This design was run with modified .lib files in place of the original ASAP7 PDK's. Gate delays, capacitances and power were changed (see the excerpt below), so these are not the results of the original ASAP7. The PDK's .lef, .gds and wire RC files are unchanged.

### src/rtl/mode_arb_pkg.sv
// Shared types and constants for the three-requester mode-code arbiter.
package mode_arb_pkg;

  localparam int NREQ   = 3;
  localparam int CODE_W = 2;

  localparam logic [CODE_W-1:0] CODE_IDLE = 2'd0;

  typedef enum logic [1:0] {
    ST_IDLE    = 2'd0,
    ST_GRANT   = 2'd1,
    ST_RECOVER = 2'd2
  } state_t;

  // One-hot grant vector for a requester index; out-of-range index gives no grant.
  function automatic logic [NREQ-1:0] idx_onehot(input logic [1:0] idx);
    logic [NREQ-1:0] v;
    v = '0;
    case (idx)
      2'd0:    v = 3'b001;
      2'd1:    v = 3'b010;
      2'd2:    v = 3'b100;
      default: v = '0;
    endcase
    return v;
  endfunction

  // Mode code driven for a requester index: index + 1, so 0 stays reserved for idle.
  function automatic logic [CODE_W-1:0] idx_code(input logic [1:0] idx);
    return idx + 2'd1;
  endfunction

endpackage

### src/rtl/mode_arbiter_rr_pick.sv
// Combinational round-robin pick: first set request searching upward
// from the requester after the last winner, wrapping at 3.
module rr_pick
  import mode_arb_pkg::*;
(
  input  logic [NREQ-1:0] req,
  input  logic [1:0]      last,
  output logic [1:0]      win,
  output logic            any
);

  // Priority order rotates so the most recent winner is searched last.
  always_comb begin
    any = |req;
    win = 2'd0;
    case (last)
      2'd0: begin
        if (req[1])      win = 2'd1;
        else if (req[2]) win = 2'd2;
        else if (req[0]) win = 2'd0;
      end
      2'd1: begin
        if (req[2])      win = 2'd2;
        else if (req[0]) win = 2'd0;
        else if (req[1]) win = 2'd1;
      end
      default: begin
        if (req[0])      win = 2'd0;
        else if (req[1]) win = 2'd1;
        else if (req[2]) win = 2'd2;
      end
    endcase
  end

endmodule

### src/rtl/mode_arbiter.sv
// Round-robin owner arbitration for the shared 2-bit mode code.
// Optional hold timer: define MODE_ARB_HOLD_TIMER_EN to force release of a
// grant after HOLD_MAX cycles when another requester is waiting.
//
// state      | meaning
// ST_IDLE    | no owner, arbitrate every cycle
// ST_GRANT   | r_last owns the code
// ST_RECOVER | one-cycle dead time after a release
module mode_arbiter
  import mode_arb_pkg::*;
#(
  parameter int HOLD_MAX = 4
) (
  input  logic              clock,
  input  logic              reset,
  input  logic [NREQ-1:0]   req,
  output logic [NREQ-1:0]   gnt,
  output logic [CODE_W-1:0] code,
  output logic              busy,
  output logic              preempt
);

  state_t              r_state;
  state_t              w_state_nxt;
  logic [1:0]          r_last;
  logic [1:0]          w_last_nxt;
  logic [1:0]          w_win;
  logic                w_any;
  logic                w_owner_req;
  logic                w_force;
  logic [NREQ-1:0]     r_gnt;
  logic [CODE_W-1:0]   r_code;
  logic                r_busy;
  logic                r_preempt;
  logic [NREQ-1:0]     w_gnt_nxt;
  logic [CODE_W-1:0]   w_code_nxt;
  logic                w_busy_nxt;
  logic                w_preempt_nxt;

  rr_pick u_rr_pick (
    .req  (req),
    .last (r_last),
    .win  (w_win),
    .any  (w_any)
  );

  // r_last doubles as the current owner while in ST_GRANT.
  assign w_owner_req = |(req & idx_onehot(r_last));

`ifdef MODE_ARB_HOLD_TIMER_EN
  localparam logic [3:0] HOLD_LAST = 4'(HOLD_MAX - 1);

  logic [3:0] r_hold;
  logic       w_others;

  assign w_others = |(req & ~idx_onehot(r_last));
  assign w_force  = (r_state == ST_GRANT) && w_owner_req && w_others &&
                    (r_hold == HOLD_LAST);

  // Hold counter: cleared at grant start, saturating count of grant cycles.
  always_ff @(posedge clock or negedge reset) begin
    if (!reset) begin
      r_hold <= 4'd0;
    end else if (r_state == ST_IDLE && w_state_nxt == ST_GRANT) begin
      r_hold <= 4'd0;
    end else if (r_state == ST_GRANT && r_hold != 4'hF) begin
      r_hold <= r_hold + 4'd1;
    end
  end
`else
  localparam int hold_max_unused = HOLD_MAX;

  assign w_force = 1'b0;
`endif

  // State register and last-winner memory.
  always_ff @(posedge clock or negedge reset) begin
    if (!reset) begin
      r_state <= ST_IDLE;
      r_last  <= 2'd2;
    end else begin
      r_state <= w_state_nxt;
      r_last  <= w_last_nxt;
    end
  end

  // Next-state logic; other requests are ignored while a grant is held.
  always_comb begin
    w_state_nxt = r_state;
    w_last_nxt  = r_last;
    case (r_state)
      ST_IDLE: begin
        if (w_any) begin
          w_state_nxt = ST_GRANT;
          w_last_nxt  = w_win;
        end
      end
      ST_GRANT: begin
        if (!w_owner_req || w_force) w_state_nxt = ST_RECOVER;
      end
      ST_RECOVER: w_state_nxt = ST_IDLE;
      default:    w_state_nxt = ST_IDLE;
    endcase
  end

  // Output decode from the next state so outputs line up with the state register.
  always_comb begin
    w_gnt_nxt     = '0;
    w_code_nxt    = CODE_IDLE;
    w_busy_nxt    = 1'b0;
    w_preempt_nxt = w_force;
    case (w_state_nxt)
      ST_GRANT: begin
        w_gnt_nxt  = idx_onehot(w_last_nxt);
        w_code_nxt = idx_code(w_last_nxt);
        w_busy_nxt = 1'b1;
      end
      ST_RECOVER: w_busy_nxt = 1'b1;
      default: ;
    endcase
  end

  // Registered outputs.
  always_ff @(posedge clock or negedge reset) begin
    if (!reset) begin
      r_gnt     <= '0;
      r_code    <= CODE_IDLE;
      r_busy    <= 1'b0;
      r_preempt <= 1'b0;
    end else begin
      r_gnt     <= w_gnt_nxt;
      r_code    <= w_code_nxt;
      r_busy    <= w_busy_nxt;
      r_preempt <= w_preempt_nxt;
    end
  end

  assign gnt     = r_gnt;
  assign code    = r_code;
  assign busy    = r_busy;
  assign preempt = r_preempt;

endmodule

### config.mk
export PLATFORM = asap7
export DESIGN_NAME = mode_arbiter
export DESIGN_NICKNAME = d
export VERILOG_FILES = /design/src/rtl/mode_arb_pkg.sv /design/src/rtl/mode_arbiter_rr_pick.sv /design/src/rtl/mode_arbiter.sv
export SDC_FILE = /design/constraint.sdc
export NUM_CORES = 1
export LEC_CHECK = 0
export CORE_AREA = 1 1 5.1 5.3
export CORNER = TC
export CTS_CLUSTER_DIAMETER = 10
export DETAILED_ROUTE_END_ITERATION = 6
export DIE_AREA = 0 0 6.1 6.3
export DONT_BUFFER_PORTS = 1
export GPL_ROUTABILITY_DRIVEN = 0
export GPL_TIMING_DRIVEN = 0
export HOLD_SLACK_MARGIN = 12.0
export PLACE_DENSITY = 0.7
export SYNTH_ARGS = -nofsm -noshare
export SYNTH_HDL_FRONTEND = slang
export SYNTH_SLANG_ARGS = --single-unit
export TC_NLDM_LIB_FILES = /design/modified/asap7sc7p5t_AO_RVT_TT_nldm_211120.lib /design/modified/asap7sc7p5t_INVBUF_RVT_TT_nldm_220122.lib /design/modified/asap7sc7p5t_OA_RVT_TT_nldm_211120.lib /design/modified/asap7sc7p5t_SIMPLE_RVT_TT_nldm_211120.lib /design/modified/asap7sc7p5t_SEQ_RVT_TT_nldm_220123.lib
### constraint.sdc
# times in ps, capacitances in fF
create_clock -name clock -period 330 [get_ports clock]
set_input_delay 33 -clock clock [delete_from_list [all_inputs] [get_ports clock]]
set_output_delay 33 -clock clock [all_outputs]
set_load 2 [all_outputs]
### asap7_excerpts/config.mk
# Excerpt of asap7/config.mk
# A value set with ?= is a default, which the design's own settings replace.
export DONT_USE_CELLS          = *x1p*_ASAP7* *xp*_ASAP7*
export DONT_USE_CELLS          += SDF* ICG*
export IO_PLACER_H             ?= M4
export IO_PLACER_V             ?= M5
export MIN_ROUTING_LAYER       ?= M2
export MIN_CLK_ROUTING_LAYER   ?= M4
export MAX_ROUTING_LAYER       ?= M7
### asap7_excerpts/tech.lef
# Excerpt of asap7/lef/asap7_tech_1x_201209.lef
LAYER M2
  TYPE ROUTING ;
  DIRECTION HORIZONTAL ;
  WIDTH 0.018 ;
  PITCH 0.045 0.036 ;
END M2
LAYER M3
  TYPE ROUTING ;
  DIRECTION VERTICAL ;
  PITCH 0.036 ;
  WIDTH 0.018 ;
END M3
LAYER M4
  TYPE ROUTING ;
  DIRECTION HORIZONTAL ;
  PITCH 0.048 ;
  WIDTH 0.024 ;
END M4
LAYER M5
  TYPE ROUTING ;
  DIRECTION VERTICAL ;
  PITCH 0.048 ;
  WIDTH 0.024 ;
END M5
LAYER M6
  TYPE ROUTING ;
  DIRECTION HORIZONTAL ;
  PITCH 0.064 ;
  WIDTH 0.032 ;
END M6
LAYER M7
  TYPE ROUTING ;
  DIRECTION VERTICAL ;
  PITCH 0.064 ;
  WIDTH 0.032 ;
  TYPE ROUTING ;
  DIRECTION VERTICAL ;
END M7
# Excerpt of asap7/lef/asap7sc7p5t_28_R_1x_220121a.lef
SITE asap7sc7p5t
  CLASS CORE ;
  SIZE 0.054 BY 0.270 ;
END asap7sc7p5t
### asap7_excerpts/setRC.tcl
# Excerpt of asap7/setRC.tcl
# Resistance in kohm and capacitance in fF, per um of wire. Final timing uses extracted values instead.
set_layer_rc -layer M2 -resistance 4.62311E-02 -capacitance 1.84542E-01
set_layer_rc -layer M3 -resistance 3.63251E-02 -capacitance 1.53955E-01
set_layer_rc -layer M4 -resistance 2.03083E-02 -capacitance 1.89434E-01
set_layer_rc -layer M5 -resistance 1.93005E-02 -capacitance 1.71593E-01
set_layer_rc -layer M6 -resistance 1.18619E-02 -capacitance 1.76146E-01
set_layer_rc -layer M7 -resistance 1.25311E-02 -capacitance 1.47030E-01
set_wire_rc -signal -resistance 3.23151E-02 -capacitance 1.73323E-01
set_wire_rc -clock -resistance 5.13971E-02 -capacitance 1.44549E-01
### asap7_excerpts/modified/cells.lib
/* Modified .lib (not the original ASAP7 values) */
/* An excerpt, not the whole library; the values are the modified ones that the flow read. Cells:
   for some kinds of gate, the type with the most total area after synthesis (run 1). It also covers
   part of the worst setup path after layout (run 1). Delay tables are given for some arcs of that
   path, cut to the rows and columns near its slews and loads. Where several tables fit an arc's
   edges, the slowest sets its delay; tables that set no delay on this path are left out. Further
   tables are examples, with their first few index points only. All files have the units and
   conditions of the first. Other cells, attributes and tables are omitted. */
/* /design/modified/asap7sc7p5t_AO_RVT_TT_nldm_211120.lib (modified) */
library (asap7sc7p5t_AO_RVT_TT_nldm_211120) {
  delay_model : table_lookup;
  capacitive_load_unit (1,ff);
  leakage_power_unit : "1pW";
  time_unit : "1ps";
  voltage_unit : "1V";
  nom_voltage : 0.7;
  lu_table_template (delay_template_7x7_x1) {
    variable_1 : input_net_transition;
    variable_2 : total_output_net_capacitance;
  }
  cell (AO21x1_ASAP7_75t_R) {
    area : 0.08748;
    leakage_power () {
      value : 47.3199;
    }
    pin (Y) {
      direction : output;
      function : "(A1 * A2) + (B)";
      max_capacitance : 46.08;
      timing () {
        related_pin : "A2";
        timing_sense : positive_unate;
        timing_type : combinational;
        cell_fall (delay_template_7x7_x1) {
          index_1 ("5, 10");
          index_2 ("0.72, 1.44, 2.88");
          values ( \
            "10.2056, 11.8345, 14.6587", \
            "10.9733, 12.6041, 15.3722" \
          );
        }
      }
      timing () {
        related_pin : "B";
        timing_sense : positive_unate;
        timing_type : combinational;
        when : "(!A1 * A2)";
        cell_fall (delay_template_7x7_x1) {
          index_1 ("5, 10");
          index_2 ("0.72, 1.44, 2.88");
          values ( \
            "11.2374, 12.885, 15.7291", \
            "11.9115, 13.5593, 16.4016" \
          );
        }
      }
    }
    pin (A1) {
      direction : input;
      capacitance : 0.689471;
    }
    pin (A2) {
      direction : input;
      capacitance : 0.706825;
    }
    pin (B) {
      direction : input;
      capacitance : 0.707714;
    }
  }
  cell (AO32x2_ASAP7_75t_R) {
    area : 0.13122;
    pin (Y) {
      direction : output;
      function : "(A1 * A2 * A3) + (B1 * B2)";
      max_capacitance : 92.16;
      timing () {
        related_pin : "A2";
        timing_sense : positive_unate;
        timing_type : combinational;
        when : "(A1 * A3 * B1 * !B2)";
        cell_fall (delay_template_7x7_x1) {
          index_1 ("5, 10, 20");
          index_2 ("1.44, 2.88");
          values ( \
            "18.9372, 21.1042", \
            "19.6923, 21.8753", \
            "21.0944, 23.2757" \
          );
        }
      }
    }
    pin (A1) {
      direction : input;
      capacitance : 0.630415;
    }
    pin (A2) {
      direction : input;
      capacitance : 0.516653;
    }
    pin (A3) {
      direction : input;
      capacitance : 0.575354;
    }
    pin (B1) {
      direction : input;
      capacitance : 0.551135;
    }
    pin (B2) {
      direction : input;
      capacitance : 0.497667;
    }
  }
}
/* /design/modified/asap7sc7p5t_INVBUF_RVT_TT_nldm_220122.lib (modified) */
library (asap7sc7p5t_INVBUF_RVT_TT_nldm_211120) {
  lu_table_template (delay_template_7x7_x1) {
    variable_1 : input_net_transition;
    variable_2 : total_output_net_capacitance;
  }
  power_lut_template (power_template_7x7_x1) {
    variable_1 : input_transition_time;
    variable_2 : total_output_net_capacitance;
  }
  cell (BUFx6f_ASAP7_75t_R) {
    area : 0.1458;
    leakage_power () {
      value : 196.451;
    }
    pin (Y) {
      direction : output;
      function : "A";
      max_capacitance : 184.32;
      timing () {
        related_pin : "A";
        timing_sense : positive_unate;
        timing_type : combinational;
        cell_rise (delay_template_7x7_x1) {
          index_1 ("5, 10");
          index_2 ("2.88, 5.76, 11.52");
          values ( \
            "7.63823, 8.89741, 11.1087", \
            "8.53835, 9.79493, 12.0094" \
          );
        }
      }
    }
    pin (A) {
      direction : input;
      capacitance : 1.44344;
    }
  }
  cell (INVx1_ASAP7_75t_R) {
    area : 0.04374;
    leakage_power () {
      value : 27.6258;
    }
    pin (Y) {
      direction : output;
      function : "!A";
      max_capacitance : 46.08;
      timing () {
        related_pin : "A";
        timing_sense : negative_unate;
        timing_type : combinational;
        cell_rise (delay_template_7x7_x1) {
          index_1 ("5, 10, 20");
          index_2 ("0.72, 1.44, 2.88");
          values ( \
            "3.66079, 5.21586, 8.25502", \
            "4.61066, 6.15643, 9.17584", \
            "6.1444, 8.09236, 11.2172" \
          );
        }
      }
      internal_power () {
        related_pin : "A";
        rise_power (power_template_7x7_x1) {
          index_1 ("5, 10, 20");
          index_2 ("0.72, 1.44");
          values ( \
            "0.132518, 0.135985", \
            "0.126698, 0.129969", \
            "0.124658, 0.126726" \
          );
        }
      }
    }
    pin (A) {
      direction : input;
      capacitance : 0.650924;
    }
  }
}
/* /design/modified/asap7sc7p5t_OA_RVT_TT_nldm_211120.lib (modified) */
library (asap7sc7p5t_OA_RVT_TT_nldm_211120) {
  lu_table_template (delay_template_7x7_x1) {
    variable_1 : input_net_transition;
    variable_2 : total_output_net_capacitance;
  }
  cell (OA211x2_ASAP7_75t_R) {
    area : 0.11664;
    pin (Y) {
      direction : output;
      function : "(A1 * B * C) + (A2 * B * C)";
      max_capacitance : 92.16;
      timing () {
        related_pin : "C";
        timing_sense : positive_unate;
        timing_type : combinational;
        when : "(A1 * A2 * B)";
        cell_fall (delay_template_7x7_x1) {
          index_1 ("5, 10");
          index_2 ("1.44, 2.88, 5.76");
          values ( \
            "27.3843, 30.3849, 35.1616", \
            "28.5994, 31.6175, 36.3832" \
          );
        }
      }
    }
    pin (A1) {
      direction : input;
      capacitance : 0.590591;
    }
    pin (A2) {
      direction : input;
      capacitance : 0.625459;
    }
    pin (B) {
      direction : input;
      capacitance : 0.476513;
    }
    pin (C) {
      direction : input;
      capacitance : 0.489389;
    }
  }
  cell (OA21x2_ASAP7_75t_R) {
    area : 0.10206;
    leakage_power () {
      value : 81.7981;
    }
    pin (Y) {
      direction : output;
      function : "(A1 * B) + (A2 * B)";
      max_capacitance : 92.16;
    }
    pin (A1) {
      direction : input;
      capacitance : 0.671168;
    }
    pin (A2) {
      direction : input;
      capacitance : 0.707718;
    }
    pin (B) {
      direction : input;
      capacitance : 0.692911;
    }
  }
}
/* /design/modified/asap7sc7p5t_SIMPLE_RVT_TT_nldm_211120.lib (modified) */
library (asap7sc7p5t_SIMPLE_RVT_TT_nldm_211120) {
  lu_table_template (delay_template_7x7_x1) {
    variable_1 : input_net_transition;
    variable_2 : total_output_net_capacitance;
  }
  power_lut_template (power_template_7x7_x1) {
    variable_1 : input_transition_time;
    variable_2 : total_output_net_capacitance;
  }
  cell (AND2x2_ASAP7_75t_R) {
    area : 0.08748;
    leakage_power () {
      value : 100.357;
    }
    pin (Y) {
      direction : output;
      function : "(A * B)";
      max_capacitance : 92.16;
      timing () {
        related_pin : "B";
        timing_sense : positive_unate;
        timing_type : combinational;
        cell_fall (delay_template_7x7_x1) {
          index_1 ("20, 40");
          index_2 ("1.44, 2.88, 5.76");
          values ( \
            "17.5482, 19.774, 23.5969", \
            "22.1995, 24.5025, 28.3136" \
          );
        }
      }
    }
    pin (A) {
      direction : input;
      capacitance : 0.454326;
    }
    pin (B) {
      direction : input;
      capacitance : 0.494743;
    }
  }
  cell (NAND3x1_ASAP7_75t_R) {
    area : 0.16038;
    leakage_power () {
      value : 49.1341;
    }
    pin (Y) {
      direction : output;
      function : "(!A) + (!B) + (!C)";
      max_capacitance : 46.08;
      timing () {
        related_pin : "A";
        timing_sense : negative_unate;
        timing_type : combinational;
        cell_rise (delay_template_7x7_x1) {
          index_1 ("5, 10");
          index_2 ("0.72, 1.44");
          values ( \
            "5.7346, 7.61808", \
            "6.7014, 8.59565" \
          );
        }
      }
    }
    pin (A) {
      direction : input;
      capacitance : 1.5523;
    }
    pin (B) {
      direction : input;
      capacitance : 1.5124;
    }
    pin (C) {
      direction : input;
      capacitance : 1.4496;
    }
  }
  cell (NOR2x1_ASAP7_75t_R) {
    area : 0.08748;
    leakage_power () {
      value : 36.9283;
    }
    pin (Y) {
      direction : output;
      function : "(!A * !B)";
      max_capacitance : 46.08;
      timing () {
        related_pin : "A";
        timing_sense : negative_unate;
        timing_type : combinational;
        cell_rise (delay_template_7x7_x1) {
          index_1 ("5, 10");
          index_2 ("0.72, 1.44");
          values ( \
            "7.59685, 9.89336", \
            "8.8276, 11.1422" \
          );
        }
      }
    }
    pin (A) {
      direction : input;
      capacitance : 1.11151;
    }
    pin (B) {
      direction : input;
      capacitance : 1.12907;
    }
  }
  cell (OR3x1_ASAP7_75t_R) {
    area : 0.08748;
    leakage_power () {
      value : 38.5267;
    }
    pin (Y) {
      direction : output;
      function : "(A) + (B) + (C)";
      max_capacitance : 46.08;
      timing () {
        related_pin : "A";
        timing_sense : positive_unate;
        timing_type : combinational;
        cell_rise (delay_template_7x7_x1) {
          index_1 ("5, 10, 20");
          index_2 ("0.72, 1.44");
          values ( \
            "7.31759, 9.00075", \
            "8.23922, 9.9192", \
            "9.82047, 11.5045" \
          );
        }
      }
      internal_power () {
        related_pin : "C";
        rise_power (power_template_7x7_x1) {
          index_1 ("5, 10, 20");
          index_2 ("0.72, 1.44, 2.88");
          values ( \
            "0.0908025, 0.0946016, 0.0978794", \
            "0.0874546, 0.0911831, 0.0950556", \
            "0.0839699, 0.0868853, 0.0900715" \
          );
        }
      }
    }
    pin (A) {
      direction : input;
      capacitance : 0.550103;
    }
    pin (B) {
      direction : input;
      capacitance : 0.514348;
    }
    pin (C) {
      direction : input;
      capacitance : 0.514614;
    }
  }
  cell (TIEHIx1_ASAP7_75t_R) {
    area : 0.04374;
    leakage_power () {
      value : 0.429648;
    }
    pin (H) {
      direction : output;
      function : "1";
    }
  }
}
/* /design/modified/asap7sc7p5t_SEQ_RVT_TT_nldm_220123.lib (modified) */
library (asap7sc7p5t_SEQ_RVT_TT_nldm_220123) {
  lu_table_template (delay_template_7x7) {
    variable_1 : input_net_transition;
    variable_2 : total_output_net_capacitance;
  }
  power_lut_template (passive_power_template_7x1) {
    variable_1 : input_transition_time;
  }
  cell (DFFASRHQNx1_ASAP7_75t_R) {
    area : 0.37908;
    leakage_power () {
      value : 109.651;
    }
    pin (QN) {
      direction : output;
      function : "IQN";
      max_capacitance : 46.08;
      timing () {
        related_pin : "CLK";
        timing_sense : non_unate;
        timing_type : rising_edge;
        cell_fall (delay_template_7x7) {
          index_1 ("5, 10");
          index_2 ("2.88, 5.76, 11.52");
          values ( \
            "56.4615, 67.7421, 85.8984", \
            "57.9141, 69.1946, 87.355" \
          );
        }
      }
    }
    pin (CLK) {
      direction : input;
      capacitance : 0.435125;
      internal_power () {
        when : "(!D * !RESETN * !SETN * !QN)";
        rise_power (passive_power_template_7x1) {
          index_1 ("5, 10");
          values ( \
            "0.242983, 0.240338" \
          );
        }
      }
    }
    pin (D) {
      direction : input;
      capacitance : 0.527978;
    }
    pin (RESETN) {
      direction : input;
      capacitance : 0.695403;
    }
    pin (SETN) {
      direction : input;
      capacitance : 1.01468;
    }
    ff (IQN,IQNN) {
      clear : "!SETN";
      clocked_on : "CLK";
      next_state : "!D";
      preset : "!RESETN";
    }
  }
}
(results with the modified .lib)
* Use of the excerpt's cells after synthesis (run 1)
Cells by type:
- DFFASRHQNx1 | number 10, area 3.791 um^2
- INVx1 | number 13, area 0.569 um^2
- OR3x1 | number 5, area 0.437 um^2
- OA21x2 | number 4, area 0.408 um^2
- AND2x2 | number 4, area 0.350 um^2
- AO21x1 | number 4, area 0.350 um^2
- NAND3x1 | number 1, area 0.160 um^2
- BUFx6f | number 1, area 0.146 um^2
- AO32x2 | number 1, area 0.131 um^2
- OA211x2 | number 1, area 0.117 um^2
- NOR2x1 | number 1, area 0.087 um^2
- TIEHIx1 | number 1, area 0.044 um^2
- other types (7) | number 9, area 0.933 um^2
- total | number 55, area 7.523 um^2

* Worst setup path after layout (run 1), arc by arc
Extracted parasitics: loads include the wires, and delays are computed at the effective capacitance, not at the whole load.
Launch: path kind reg-to-reg, clock arrival at the launching flip-flop 19.0 ps
Arc by arc:
- DFFASRHQNx1 | timing arc CLK->QN, edges rise->fall, input wire delay 0.0 ps, slew at the input 8.5 ps, fanout 5, load 3.63 fF, arc delay 60.2 ps, arrival at the output 79.2 ps
- AND2x2 | timing arc B->Y, edges fall->fall, input wire delay 0.4 ps, slew at the input 37.3 ps, fanout 1, load 0.76 fF, arc delay 20.5 ps, arrival at the output 100.1 ps
- AO21x1 | timing arc B->Y, edges fall->fall, input wire delay 0.0 ps, slew at the input 6.0 ps, fanout 1, load 0.76 fF, arc delay 11.5 ps, arrival at the output 111.6 ps
- AO21x1 | timing arc A2->Y, edges fall->fall, input wire delay 0.1 ps, slew at the input 5.5 ps, fanout 3, load 1.91 fF, arc delay 12.8 ps, arrival at the output 124.4 ps
- AO32x2 | timing arc A2->Y, edges fall->fall, input wire delay 0.1 ps, slew at the input 9.8 ps, fanout 3, load 1.93 fF, arc delay 20.3 ps, arrival at the output 144.8 ps
- OA211x2 | timing arc C->Y, edges fall->fall, input wire delay 0.3 ps, slew at the input 9.0 ps, fanout 1, load 0.61 fF, arc delay 26.6 ps, arrival at the output 171.7 ps
End of the path: arrival time 171.7 ps, data required time 343.9 ps, setup slack 172.2 ps

(results with the modified .lib)
==> results.json, run 1 <==
{
  "setup_viol": 0,
  "timing.critical_path.from_type": "register",
  "holdCritPathClass": "input port to asynchronous set/reset pin",
  "p_leak_uw": 0.002368,
  "core_um2": 16.40,
  "status": "completed",
  "finalHoldViolations": 0,
  "timing.rr.start": "r_last[0]",
  "die_y_um": 6.300,
  "rr_endpoint": "gnt[0]",
  "tns_ps": 0,
  "slowest_stage": "DFFASRHQNx1",
  "insertion_delay_ps": 19,
  "syn-instance-count": 55,
  "synth.avg_cell_area_um2": 0.1368,
  "path_max_fanout": 5,
  "synth_top_area_share_pct": 50.39,
  "maxSlewHeadroom_pct": 85.66,
  "ys_warn_count": 1,
  "portBuffers": 0,
  "synth_common_cells": "13 x INVx1, 10 x DFFASRHQNx1, 5 x OR3x1",
  "grt.overflow.total": 0,
  "ir_drop_mv": 3.751,
  "postCtsSetupBuffers": 0,
  "die_area_um2": 38.43,
  "htreeDepth": 1,
  "diodes": 0,
  "vias": 480,
  "slowest_delay_ps": 60,
  "crit_arrival_ps": 172,
  "firstDrtPassIters": 2,
  "cts_tree": "built",
  "drt_iter0_drc": 8,
  "cts_buffers": 3,
  "grt_use_total_pct": 3.668,
  "synth.distinct_cells": 19,
  "synth_area_leaders": "DFFASRHQNx1 50%, INVx1 7.6%, OR3x1 5.8%",
  "initial_utilization_pct": 45.87,
  "crit_required_ps": 344,
  "power_frac_seq_pct": 37.3,
  "avgViaCountPerCell": 4.848,
  "worst_pin_slew_ps": 45.89,
  "postSynth.asyncResetShare_pct": 100.0,
  "netlist_area_um2": 7.523,
  "powerDensity_mw_per_mm2": 18170,
  "drtAntennaViolNets": 0,
  "clock_skew_ps": 1.084,
  "io_pins": 12,
  "dieWidth_um": 6.100,
  "cts.sinks": 10,
  "post-synth-top-count-cell": "INVx1",
  "p_switching_uw": 63.55,
  "cap_violations": 0,
  "layout-drive-gt1-share_pct": 28.99,
  "yosysSeqAreaShare_pct": 50.39,
  "wirelength_um": 101,
  "pwr-share-clk_pct": 11.9,
  "netSwitchingFraction_pct": 38.19,
  "finalPower_uw": 166.4,
  "r2r_slack_ps": 172,
  "finalCritPeriodShare_pct": 47.82,
  "p_int_uw": 102.9,
  "yosysTopAreaCell": "DFFASRHQNx1",
  "hpwl_um": 84.10,
  "end_kind": "register",
  "cts_max_path_buffers": 2,
  "synthToLayoutAreaGrowth_pct": 21.71,
  "num_rows": 15,
  "drcViolationCount": 0,
  "clk_pin_slew_ps": 8,
  "fin_area_um2": 9.156,
  "ys_seq_elements": 10,
  "slew_violations": 0,
  "fmax_mhz": 6338,
  "grt_max_degree": 11,
  "routedWlPerCell_um": 1.020,
  "worstSetupPathType": "register to register",
  "grt_pass1_wl_um": 177,
  "pwr-share-comb_pct": 50.8,
  "rsz0062_at_grt": "false",
  "reg2regPathDepth": 5,
  "grt_pass1_vias": 447,
  "path_cells": "AND2x2 > AO21x1 > AO21x1 > AO32x2 > OA211x2",
  "root_buffer": "BUFx2",
  "place_area_um2": 8.792,
  "yosys_most_used_dff": "DFFASRHQNx1",
  "final_nets": 76,
  "fin_crit_ps": 157.8,
  "cpMostUsedCell": "AO21x1"
}
[layout by cell type (no fill, tap or decap), types with 2 or more instances in the layout]
cell and instances:
BUFx2 6, DFFASRHQNx1 10, OA21x2 4, TIEHIx1 10, OAI21x1 2, INVx1 13, AND3x1 2, AND2x2 4
OR3x1 5, AO21x1 4
[registers in the layout (all words and copies together), names as in the netlist]
name     cells
busy         1
gnt          3
code         2
r_last       2
r_state      2
[critical path, delay by kind of cell (launching register included)]
kind | cells | cell delay [ps]
flops | 1 | 60
compound gates | 4 | 71
simple gates | 1 | 20
[power groups by stage]
stage	logic, uW	registers [uW]	clock network (uW)
finish	84.6	62.1	19.7
floorplan	78.9	61.2	0
CTS	85.3	62.2	20.0
global placement	83.6	62.5	0
global route	89.4	63.1	21.1
detailed placement	84.4	62.2	0
[layout make-up]
type	instances	area, um2
plain buffers	3	0.3062
flip-flops and latches	10	3.791
multi-input cells	27	2.770
repair buffers	2	0.1458
clock buffers	3	0.2187
fillers	95	7.246
well taps	30	0.8748
inverters	13	0.5686
tie cells	11	0.4811
[what timing repair did]
item                      in CTS  in global routing
hold buffers                   2                  0
hold endpoints to repair      10                  0
gates resized for setup        0                  0
[routing by layer]
metal  global-route usage (%)  up-vias  wire length (um)
M5                      2.503        0                 4
M2                      7.203      257                34
M4                      1.835        4                12
M6                          0        0                 0
M7                          0        -                 0
M1                          -      189                 -
M3                      6.672       30                50
[logic make-up after synthesis]
group,count (synthesis),synth area share (%)
compound gates,13,19.57
buf+inv,16,11.63
flops,10,50.39
other cells,2,1.163
simple gates,14,17.25
[through the flow]
stage          hold slack [ps]  utilization (%)  std cells  worst slack, ps
3_3_place_gp             11.75            53.60         94            173.1
4_1_cts                  13.53            55.82         99            172.9
5_1_grt                  14.14            55.82         99            169.1
2_1_floorplan            10.60                -         64            179.6
6_report                 13.52            55.82         99            172.2
3_5_place_dp             11.83            53.60         94            174.9
[worst max path at each step]
stage | startpoint | end | slack (ps)
floorplan | r_last[0] | gnt[0] | 180
global placement | r_last[0] | gnt[0] | 173
detailed placement | r_last[0] | gnt[0] | 175
CTS | r_last[0] | gnt[0] | 173
global route | r_last[0] | gnt[0] | 169
finish | r_last[0] | gnt[0] | 172
Note: power is estimated with default switching activity, not from simulation.
==> run 2: changes to the inputs <==
==> constraint.sdc (replaced) <==
# times in ps, capacitances in fF
create_clock -name clock -period 170 [get_ports clock]
set_input_delay 17 -clock clock [delete_from_list [all_inputs] [get_ports clock]]
set_output_delay 17 -clock clock [all_outputs]
set_load 2 [all_outputs]
(results with the modified .lib)
==> results.json, run 2 (synthesis results as in run 1) <==
{
  "core_um2": 16.40,
  "die_y_um": 6.300,
  "drcViolationCount": 0,
  "slowest_stage": "DFFASRHQNx1",
  "post_cts_resized": 0,
  "vias": 490,
  "drtAntennaViolNets": 0,
  "io_pins": 12,
  "final_nets": 80,
  "nFillCells": 92,
  "highest_layer": "M5",
  "rsz0062_at_grt": "false",
  "die_area_um2": 38.43,
  "crit_arrival_ps": 172,
  "seq_area_um2": 3.791,
  "insertion_delay_ps": 19,
  "grt_use_total_pct": 3.726,
  "wirelength_um": 103,
  "portBuffers": 0,
  "slowest_delay_ps": 60,
  "ir_drop_mv": 7.318,
  "wl_m2_um": 35,
  "path_max_fanout": 5,
  "root_buffer": "BUFx2",
  "reg2regPathDepth": 5,
  "multiInputGateArea_um2": 2.770,
  "synthToLayoutAreaGrowth_pct": 25.59,
  "holdCritPathClass": "input port to asynchronous set/reset pin",
  "cts_max_path_buffers": 2,
  "clk_pin_slew_ps": 9,
  "cp.buffers_inverters": 0,
  "path_cells": "AND2x2 > AO21x1 > AO21x1 > AO32x2 > OA211x2",
  "grt_pass1_wl_um": 180,
  "grt_max_degree": 11,
  "drt_iter0_drc": 17,
  "final_cell_mix": "13 x INVx1, 10 x BUFx2, 10 x DFFASRHQNx1, 10 x TIEHIx1, 5 x OR3x1",
  "r2r_slack_ps": 12,
  "dieWidth_um": 6.100,
  "htreeDepth": 1,
  "p_leak_uw": 0.002499,
  "timing.rr.start": "r_last[0]",
  "diodes": 0,
  "final_common_cell": "INVx1",
  "hpwl_um": 84.10,
  "cts.sinks": 10,
  "powerDensity_mw_per_mm2": 34400,
  "post-route-util_pct": 57.60,
  "setup_viol": 0,
  "worst_pin_slew_ps": 45.89,
  "avgViaCountPerCell": 4.757,
  "fmax_mhz": 6342,
  "fin_hold_ws_ps": 12.46,
  "firstDrtPassIters": 2,
  "finalPower_uw": 325.0,
  "layout-drive-gt1-share_pct": 32.88,
  "grt_pass1_vias": 457,
  "cts_buffers": 3,
  "cap_violations": 0,
  "initial_utilization_pct": 45.87,
  "maxSlewHeadroom_pct": 85.66,
  "tns_ps": 0,
  "clock_skew_ps": 1.021,
  "grt.overflow.total": 0,
  "status": "completed",
  "finalHoldViolations": 0,
  "cts_tree": "built",
  "cpMostUsedCell": "AO21x1",
  "slew_violations": 0,
  "wl_m4_um": 12,
  "rr_endpoint": "gnt[0]",
  "routedWlPerCell_um": 1.000,
  "timing.critical_path.from_type": "register",
  "crit_family": "compound AO/OA/AOI/OAI gates",
  "crit_required_ps": 184,
  "finalCritPeriodShare_pct": 92.76,
  "wl_m3_um": 51,
  "worstSetupPathType": "register to register",
  "num_rows": 15,
  "largest_register_ffs": 3,
  "end_kind": "register",
  "fin_crit_ps": 157.7
}
[run 2: changes by cell type in the layout (fill, tap and decap cells not counted), sizes merged]
| cell | delta |
|---|---|
| BUF | +4 |
[run 2: worst max-delay path by stage]
stage               from  endpoint  slack, ps  cells after the start
6_report       r_last[0]    gnt[0]         12                      5
5_1_grt        r_last[0]    gnt[0]          9                      5
4_1_cts        r_last[0]    gnt[0]         13                      5
3_5_place_dp   r_last[0]    gnt[0]         15                      5
3_3_place_gp   r_last[0]    gnt[0]         13                      5
2_1_floorplan  r_last[0]    gnt[0]         20                      5
[run 2: per-layer routing]
metal	track usage, %	vias up
M1	-	197
M2	7.411	264
M3	6.753	25
M4	1.835	4
M5	2.503	0
M6	0	0
M7	0	-
[run 2: layout make-up]
| cell class | instances | area share, % |
|---|---|---|
| Clock buffer | 3 | 2.315 |
| Multi-Input combinational cell | 27 | 29.32 |
| Sequential cell | 10 | 40.12 |
| Tie cell | 11 | 5.093 |
| Timing Repair Buffer | 6 | 4.630 |
| Buffer | 3 | 3.241 |
| Tap cell | 30 | 9.259 |
| Inverter | 13 | 6.019 |
[run 2: where the power goes]
group,total [uW],switching [uW],internal (uW)
clock,38.4,20.1,18.3
combinational,166,83.1,82.9
sequential,121,21.0,99.6
total,325,124,201
[run 2: repair_timing]
item / in CTS / in global routing
endpoints found under the setup margin: 0 / 0
hold endpoints to repair: 12 / 0
setup buffers: 0 / 0
hold buffers: 6 / 0
[run 2: stage by stage]
step | worst slack, ps | area, um2 | instances
after floorplan | 19.61 | 7.917 | 64
after CTS | 12.88 | 9.448 | 103
after global routing | 9.094 | 9.448 | 103
final | 12.31 | 9.448 | 103
after global placement | 13.09 | 8.792 | 94
after detailed placement | 14.85 | 8.792 | 94
[run 2: tightest hold or removal path, delay by kind of cell]
kind     cells  cell delay [ps]
buf+inv      4               37
==> run 3: changes to the inputs <==
--- a/config.mk
+++ b/config.mk
@@ -15,6 +15,7 @@
 export GPL_TIMING_DRIVEN = 0
 export HOLD_SLACK_MARGIN = 12.0
 export PLACE_DENSITY = 0.7
+export SETUP_SLACK_MARGIN = 40.0
 export SYNTH_ARGS = -nofsm -noshare
 export SYNTH_HDL_FRONTEND = slang
 export SYNTH_SLANG_ARGS = --single-unit
(results with the modified .lib)
==> results.json, run 3 (synthesis results as in run 1) <==
{
  "status": "completed",
  "wirelength_um": 114,
  "powerDensity_mw_per_mm2": 35670,
  "wl_m3_um": 60,
  "core_um2": 16.40,
  "place_area_um2": 8.792,
  "drcViolationCount": 0,
  "cap_violations": 0,
  "synthToLayoutAreaGrowth_pct": 32.95,
  "pwr-share-clk_pct": 10.8,
  "fin_crit_ps": 150.4,
  "drt_iter0_drc": 22,
  "crit_required_ps": 183,
  "die_y_um": 6.300,
  "grt_use_total_pct": 4.094,
  "grt_pass1_wl_um": 191,
  "diodes": 0,
  "routedWlPerCell_um": 1.056,
  "grt_max_degree": 11,
  "path_max_fanout": 4,
  "tns_ps": 0,
  "layout-drive-gt1-share_pct": 37.18,
  "post-route-util_pct": 60.98,
  "setup_viol": 0,
  "wl_m2_um": 36,
  "final_common_cell": "INVx1",
  "root_buffer": "BUFx2",
  "vias": 503,
  "slew_violations": 0,
  "timing.critical_path.from_type": "register",
  "die_area_um2": 38.43,
  "largest_register_ffs": 3,
  "p_leak_uw": 0.002914,
  "p_switching_uw": 132.6,
  "cts.sinks": 10,
  "dieWidth_um": 6.100,
  "io_pins": 12,
  "portBuffers": 0,
  "fin_area_um2": 10.00,
  "netSwitchingFraction_pct": 37.17,
  "rsz0062_at_grt": "true",
  "num_rows": 15,
  "final_nets": 85,
  "holdCritPathClass": "input port to asynchronous set/reset pin",
  "htreeDepth": 1,
  "pwr-share-comb_pct": 57.4,
  "p_int_uw": 224.2,
  "clock_skew_ps": 0.9435,
  "grt.m4_usage_pct": 2.064,
  "worst_pin_slew_ps": 40.94,
  "fmax_mhz": 6647,
  "busiest_layer": "M3",
  "power_frac_seq_pct": 31.8,
  "maxSlewHeadroom_pct": 87.21,
  "fin_hold_ws_ps": 12.38,
  "clk_pin_slew_ps": 8,
  "end_kind": "register",
  "cts_max_path_buffers": 2,
  "worstSetupPathType": "register to register",
  "initial_utilization_pct": 45.87,
  "final_cell_mix": "13 x INVx1, 10 x BUFx2, 10 x DFFASRHQNx1, 10 x TIEHIx1",
  "grt.overflow.total": 0,
  "finalHoldViolations": 0,
  "insertion_delay_ps": 19,
  "final_cells": 108,
  "firstDrtPassIters": 2,
  "wl_m4_um": 11,
  "grt_pass1_vias": 503,
  "drtAntennaViolNets": 0,
  "crit_arrival_ps": 164,
  "ir_drop_mv": 7.385,
  "use_m3_pct": 8.299,
  "finalCritPeriodShare_pct": 88.50,
  "dp_cells": 94,
  "cts_tree": "built",
  "avgViaCountPerCell": 4.657,
  "cts_buffers": 3,
  "grtUsagem2_pct": 6.695,
  "hpwl_um": 82.10
}
run 3: changes by cell type in the layout (fill, tap and decap cells not counted), sizes merged:
cell / previous run / this run
BUF: 12 / 17
run 3: path summary, 6_finish.rpt:
kind | startpoint | end | slack [ps] | cells past startpoint
max | r_last[1] | gnt[0] | 20 | 6
max reg2reg | r_last[1] | gnt[0] | 20 | 6
min reg2reg | r_state[1] | busy | 57 | 2
min in group clock | req[1] | r_last[1] | 14 | 3
max in group asynchronous | reset | r_last[1] | 136 | 4
min | reset | code[1] | 12 | 4
run 3: timing repair:
action                     4_1_cts  5_1_grt
gates cloned                     0        0
hold buffers                     6        0
pin swaps                        8        3
setup endpoints to repair        7        8
resized for setup                2        1
setup buffers                    5        0
hold endpoints to repair        12        0
run 3: final cells by class:
class | instances | area (um2)
buffer | 3 | 0.3062
clock buffer | 3 | 0.2187
fill | 94 | 6.401
inverter | 13 | 0.5686
multi-input combinational | 27 | 2.829
sequential | 10 | 3.791
tap | 30 | 0.8748
tie | 11 | 0.4811
timing repair buffer | 11 | 0.9331
run 3: critical path, stage by stage (launching register included):
cell	delay, ps
DFFASRHQNx1	51
BUFx6f	12
AO21x1	11
OA21x2	13
OR2x2	12
AO32x2	19
OA211x2	25
run 3: per-stage QoR:
| stage | worst slack, ps | total power [uW] |
|---|---|---|
| 2_1_floorplan | 19.61 | 271.9 |
| 3_3_place_gp | 13.13 | 283.8 |
| 3_5_place_dp | 13.50 | 283.9 |
| 4_1_cts | 19.81 | 354.9 |
| 5_1_grt | 17.18 | 369.1 |
| 6_report | 19.55 | 356.8 |
run 3: power groups by stage:
stage          sequential, uW  clock [uW]  combinational, uW
3_3_place_gp              121           0                162
3_5_place_dp              121           0                162
6_report                  113        38.6                205
4_1_cts                   113        38.8                203
5_1_grt                   115        41.1                213
2_1_floorplan             119           0                153
run 3: routing by layer:
metal,vias up,share of wire [%]
M3,21,53
M6,0,0
M1,207,-
M4,7,9.6
M5,0,5.3
M7,-,0
M2,268,32
